<file path="config.mk">
export PLATFORM = ihp-sg13g2
export DESIGN_NAME = sram_arbiter
export DESIGN_NICKNAME = d
export VERILOG_FILES = /design/src/rtl/sram_arbiter.sv
export SDC_FILE = /design/constraint.sdc
export NUM_CORES = 1
export LEC_CHECK = 0
export BUFFER_PORTS_ARGS = -buffer_cell sg13g2_buf_2
export CORE_ASPECT_RATIO = 2
export CORE_MARGIN = 20
export CORE_UTILIZATION = 35
export CTS_BUF_LIST = sg13g2_buf_4 sg13g2_buf_8
export CTS_CLUSTER_SIZE = 4
export DETAILED_ROUTE_END_ITERATION = 10
export GPL_ROUTABILITY_DRIVEN = 0
export PLACE_DENSITY = 0.7
export SLEW_MARGIN = 20
export SYNTH_ARGS = -nofsm -noshare
export SYNTH_HDL_FRONTEND = slang
export SYNTH_SLANG_ARGS = --single-unit
</file>
<file path="constraint.sdc">
create_clock -name clk -period 1.6 [get_ports clk]
set_clock_uncertainty 0.15 [all_clocks]
set_input_delay 0.4 -clock clk [delete_from_list [all_inputs] [get_ports clk]]
set_output_delay 0.4 -clock clk [all_outputs]
set_load 0.02 [all_outputs]
</file>
<file path="src/rtl/sram_arbiter.sv">
// sram_arbiter: shares one 8-bit asynchronous SRAM between the video fetcher
// (V, read-only, priority) and the CPU (C, read/write). Each access runs for a
// fixed number of ACCESS clocks and then one DONE clock that carries the ack.
// A burst limit lets C in after MAX_VIDEO_BURST consecutive V grants made
// while C was waiting.
module sram_arbiter #(
    parameter int unsigned ACCESS_CYCLES   = 2,
    parameter int unsigned MAX_VIDEO_BURST = 3
) (
    input  logic        clk,
    input  logic        rst_n,
    input  logic        v_req,
    input  logic [20:0] v_addr,
    output logic        v_ack,
    output logic [7:0]  v_rdata,
    input  logic        c_req,
    input  logic        c_we,
    input  logic [20:0] c_addr,
    input  logic [7:0]  c_wdata,
    output logic        c_ack,
    output logic [7:0]  c_rdata,
    output logic [20:0] sram_addr,
    input  logic [7:0]  sram_data_in,
    output logic [7:0]  sram_data_out,
    output logic        sram_data_oe,
    output logic        sram_we_n,
    output logic        busy
);

    localparam int unsigned ADDR_W = 21;
    localparam int unsigned DATA_W = 8;
    localparam int unsigned CNT_W  = 4;

    localparam logic [1:0] IDLE   = 2'd0;
    localparam logic [1:0] ACCESS = 2'd1;
    localparam logic [1:0] DONE   = 2'd2;

    logic [1:0]        state_q, state_d;
    logic [CNT_W-1:0]  cyc_q, cyc_d;
    logic [CNT_W-1:0]  burst_q, burst_d;
    logic              gnt_c_q, gnt_c_d;
    logic              gnt_we_q, gnt_we_d;

    logic [ADDR_W-1:0] addr_d;
    logic [DATA_W-1:0] dout_d;
    logic              oe_d;
    logic              we_n_d;
    logic              v_ack_d, c_ack_d;
    logic [DATA_W-1:0] v_rdata_d, c_rdata_d;
    logic              busy_d;

    logic              c_wins_c;
    logic              last_cyc_c;

    // Arbitration: C only wins when V is absent or the V burst limit is reached
    assign c_wins_c   = c_req && (!v_req || (burst_q == CNT_W'(MAX_VIDEO_BURST)));
    assign last_cyc_c = (cyc_q == CNT_W'(ACCESS_CYCLES - 1));

    // Next-state and next-output computation for every registered output
    always_comb begin
        state_d   = state_q;
        cyc_d     = cyc_q;
        burst_d   = burst_q;
        gnt_c_d   = gnt_c_q;
        gnt_we_d  = gnt_we_q;
        addr_d    = sram_addr;
        dout_d    = sram_data_out;
        oe_d      = sram_data_oe;
        we_n_d    = 1'b1;
        v_ack_d   = 1'b0;
        c_ack_d   = 1'b0;
        v_rdata_d = v_rdata;
        c_rdata_d = c_rdata;

        case (state_q)
            IDLE: begin
                oe_d = 1'b0;
                if (v_req || c_req) begin
                    state_d = ACCESS;
                    cyc_d   = '0;
                    if (c_wins_c) begin
                        gnt_c_d  = 1'b1;
                        gnt_we_d = c_we;
                        addr_d   = c_addr;
                        dout_d   = c_wdata;
                        oe_d     = c_we;
                        burst_d  = '0;
                    end else begin
                        gnt_c_d  = 1'b0;
                        gnt_we_d = 1'b0;
                        addr_d   = v_addr;
                        burst_d  = c_req ? (burst_q + CNT_W'(1)) : '0;
                    end
                end
            end
            ACCESS: begin
                if (last_cyc_c) begin
                    // WE rises here while oe stays up so write data is held into DONE
                    state_d = DONE;
                    if (gnt_c_q) begin
                        c_ack_d = 1'b1;
                        if (!gnt_we_q) begin
                            c_rdata_d = sram_data_in;
                        end
                    end else begin
                        v_ack_d   = 1'b1;
                        v_rdata_d = sram_data_in;
                    end
                end else begin
                    cyc_d  = cyc_q + CNT_W'(1);
                    we_n_d = ~gnt_we_q;
                end
            end
            DONE: begin
                oe_d    = 1'b0;
                state_d = IDLE;
            end
            default: begin
                oe_d    = 1'b0;
                state_d = IDLE;
            end
        endcase

        busy_d = (state_d != IDLE);
    end

    // State and output registers; reset forces the bus safe immediately
    always_ff @(posedge clk or negedge rst_n) begin
        if (!rst_n) begin
            state_q       <= IDLE;
            cyc_q         <= '0;
            burst_q       <= '0;
            gnt_c_q       <= 1'b0;
            gnt_we_q      <= 1'b0;
            sram_addr     <= '0;
            sram_data_out <= '0;
            sram_data_oe  <= 1'b0;
            sram_we_n     <= 1'b1;
            v_ack         <= 1'b0;
            c_ack         <= 1'b0;
            v_rdata       <= '0;
            c_rdata       <= '0;
            busy          <= 1'b0;
        end else begin
            state_q       <= state_d;
            cyc_q         <= cyc_d;
            burst_q       <= burst_d;
            gnt_c_q       <= gnt_c_d;
            gnt_we_q      <= gnt_we_d;
            sram_addr     <= addr_d;
            sram_data_out <= dout_d;
            sram_data_oe  <= oe_d;
            sram_we_n     <= we_n_d;
            v_ack         <= v_ack_d;
            c_ack         <= c_ack_d;
            v_rdata       <= v_rdata_d;
            c_rdata       <= c_rdata_d;
            busy          <= busy_d;
        end
    end

endmodule

</file>
==> flow_metrics.py <==
metrics = {
    "finish": {
        "final_core_util": 0.469,
        "drive_gt1_frac": 0.349,
        "nNetsFinal": 470,
        "design_area_sq_mm": 0.00666,
        "syn_to_final_growth_pct": 28.9,
        "n_antenna_cell": 0,
    },
    "job": {
        "cap_violations": 0,
    },
    "floorplanning": {
        "start_util": 0.364,
        "row_count": 44,
        "die_area_sq_mm": 0.0267,
        "die_y_um": 212,
        "ioPinCount": 113,
        "core_sq_mm": 0.0142,
        "fp.dieW_um": 126,
        "nWellTaps": 0,
    },
    "routing": {
        "metal2Wirelength_um": 6290,
        "routedWlPerCell_um": 29.4,
        "wl_metal4_um": 228,
        "drt-total-wl_um": 12000,
        "drt_iter0_drc": 85,
        "wl_metal3_um": 5430,
        "via_count": 2397,
        "drc": 0,
        "detail-route-antenna-nets": 0,
        "via_per_inst": 5.89,
        "dr.pass1.iters": 4,
    },
    "sta": {
        "setup_tns_ns": 0,
        "period_minus_slack_ns": 1.45,
        "drv_fanout": 1,
        "hold_viol": 0,
        "relSlewSlack": 0.885,
        "maxSlewViolCount": 0,
        "rsz0062_at_grt": "no",
        "max_freq_mhz": 690,
        "hold_slack_ns": 0.154,
        "worst_pin_slew_ns": 0.288,
        "fin_crit_sh": 0.905,
        "setup_viol": 0,
    },
    "synthesis": {
        "syn_nets": 320,
        "synth_commonest_cells": "62 x dfrbpq_1, 46 x o21ai_1, 27 x nand3_1, 25 x mux2_1, 23 x a21o_1",
        "avgSynthCellArea_sq_um": 20.1,
        "yosysUniqueCellTypes": 26,
        "synth_warnings": 1,
        "ys_seq_area_frac": 0.588,
        "post-synth-top-count-cell": "dfrbpq_1",
        "synth_ff_type": "dfrbpq_1",
        "synth_seq_cells": 62,
        "yosys-top-cells-area": "dfrbpq_1 59%, mux2_1 8.8%, o21ai_1 8.1%, a21o_1 5.7%, nand3_1 4.7%",
        "synth_top_area_frac": 0.588,
        "netlist_area_sq_mm": 0.00517,
        "netlist_instances": 257,
        "yosysTopAreaCell": "dfrbpq_1",
    },
    "worst_setup_path": {
        "cp-end-kind": "flip-flop",
        "critPathTopFamily": "simple AND/OR/NAND/NOR gates",
        "cpPeakStageDelay_ns": 0.24,
        "cp.buffers_inverters": 1,
        "critPathArrivalTime_ns": 1.40,
        "worstPathMaxFanout": 8,
        "crit_chain": "nand3b_1 > o21ai_1 > and3_2 > buf_2 > mux2_1",
        "path_class": "flip-flop to flip-flop",
        "slowest_stage": "dfrbpq_1",
        "startpoint_type": "flip-flop",
        "critPathRequiredTime_ns": 1.55,
    },
    "global_route": {
        "grt_max_degree": 17,
        "grt_pass1_wl_um": 18300,
        "grt_usage": 0.0636,
        "grt_overflow": 0,
        "antenna_found_initial": 0,
        "grt_pass1_vias": 2639,
    },
    "cts": {
        "cts-root-buf": "buf_8",
        "h-tree-depth": 4,
        "cts_sinks": 62,
        "cts_buffers": 17,
        "cts_max_path_buffers": 2,
        "hold_buffers": 0,
        "clkSlewWorstSetupHoldPaths_ns": 0.03,
        "clkLatencyLatePin_ns": 0.22,
        "cts_tree": "built",
    },
    "power": {
        "ir_worst_vdd_mv": 4.87,
        "leakage_nw": 513,
        "p_per_area_mw_per_mm2": 978,
    },
    "place": {
        "dp_hpwl_um": 9790,
        "portBuffers": 112,
        "dpl_cell_area_sq_mm": 0.00624,
    },
    "outcome": {
        "violations": "max-fanout violations",
        "outcome": "complete, but fails checks",
    },
    "min_path": {
        "hold_path_class": "flip-flop to flip-flop",
    },
}
-- logic make-up after synthesis --
group,count (synthesis),share of synthesized area
xor+xnor,2,0.00562
compound gates,73,0.145
flops,62,0.588
buf+inv,29,0.0576
simple gates,66,0.117
mux,25,0.0878
-- sequential cells by signal, summed over array words and instances (netlist names) --
name and cells:
c_rdata 8, state_q 2, sram_addr 21, sram_we_n 1, v_rdata 8, cyc_q 4
busy 1, sram_data_oe 1, c_ack 1, burst_q 4, gnt_we_q 1, v_ack 1
sram_data_out 8, gnt_c_q 1
-- repair_timing --
| item | in CTS | in global routing |
|---|---|---|
| setup buffers | 0 | 1 |
| setup endpoints to repair | 0 | 16 |
| resized for setup | 0 | 2 |
-- final cells by class --
class | count | area (sq um)
fillers | 841 | 7550
flip-flops and latches | 62 | 3040
multi-input cells | 166 | 1830
repair buffers | 150 | 1330
clock buffers | 17 | 401
inverters | 10 | 54.4
clock inverters | 2 | 10.9
-- worst reg2reg max path, stage by stage, from the launching register on --
cell      delay (ns)
dfrbpq_1        0.24
nand3b_1        0.17
o21ai_1         0.16
and3_2          0.23
buf_2           0.18
mux2_1          0.20
-- layer usage --
metal	vias up	share of wire	global-route usage
Metal1	1264	-	-
Metal2	1090	0.53	0.156
Metal3	43	0.45	0.102
Metal4	0	0.019	0.00209
Metal5	-	0	0
-- cells in the final DEF, fill, tap and decap left out --
cell	count
buf_2	122
o21ai_1	46
and3_2	1
nor3_1	6
dfrbpq_1	62
inv_1	12
or4_1	1
or2_1	1
nor2_1	4
a21oi_1	3
buf_1	27
a21o_1	23
and2_1	2
buf_8	18
xnor2_1	2
nor2b_2	1
nand2b_1	5
nand3_1	27
and3_1	1
nand4_1	3
mux2_1	25
nand3b_1	2
nand2_1	11
a22oi_1	1
or3_1	1
-- where the power goes --
part	internal, W	switching, W
logic	0.000901	0.00109
registers	0.00306	0.000277
clock network	0.000773	0.000413
total	0.00474	0.00178
-- stage by stage --
stage / setup WS [ns] / cells / total power, W
after floorplan: 0.307 / 257 / 0.00455
after global placement: 0.116 / 387 / 0.00531
after detailed placement: 0.0374 / 387 / 0.00536
after CTS: 0.0213 / 406 / 0.00657
after global routing: 0.0688 / 407 / 0.00683
final: 0.151 / 407 / 0.00652
-- path summary, 6_finish.rpt --
check / end / cells past startpoint / start / slack [ns]
min: sram_we_n$_DFF_PN1_ / 1 / gnt_we_q$_DFFE_PN0P_ / 0.15
max in group asynchronous: sram_data_out[0]$_DFFE_PN0P_ / 3 / rst_n / 0.58
max: sram_data_out[3]$_DFFE_PN0P_ / 5 / burst_q[1]$_DFFE_PN0P_ / 0.15
min reg2reg: sram_we_n$_DFF_PN1_ / 1 / gnt_we_q$_DFFE_PN0P_ / 0.15
min in group asynchronous: sram_addr[13]$_DFFE_PN0P_ / 1 / rst_n / 0.25
max reg2reg: sram_data_out[3]$_DFFE_PN0P_ / 5 / burst_q[1]$_DFFE_PN0P_ / 0.15
(Power assumes the default switching activity.)
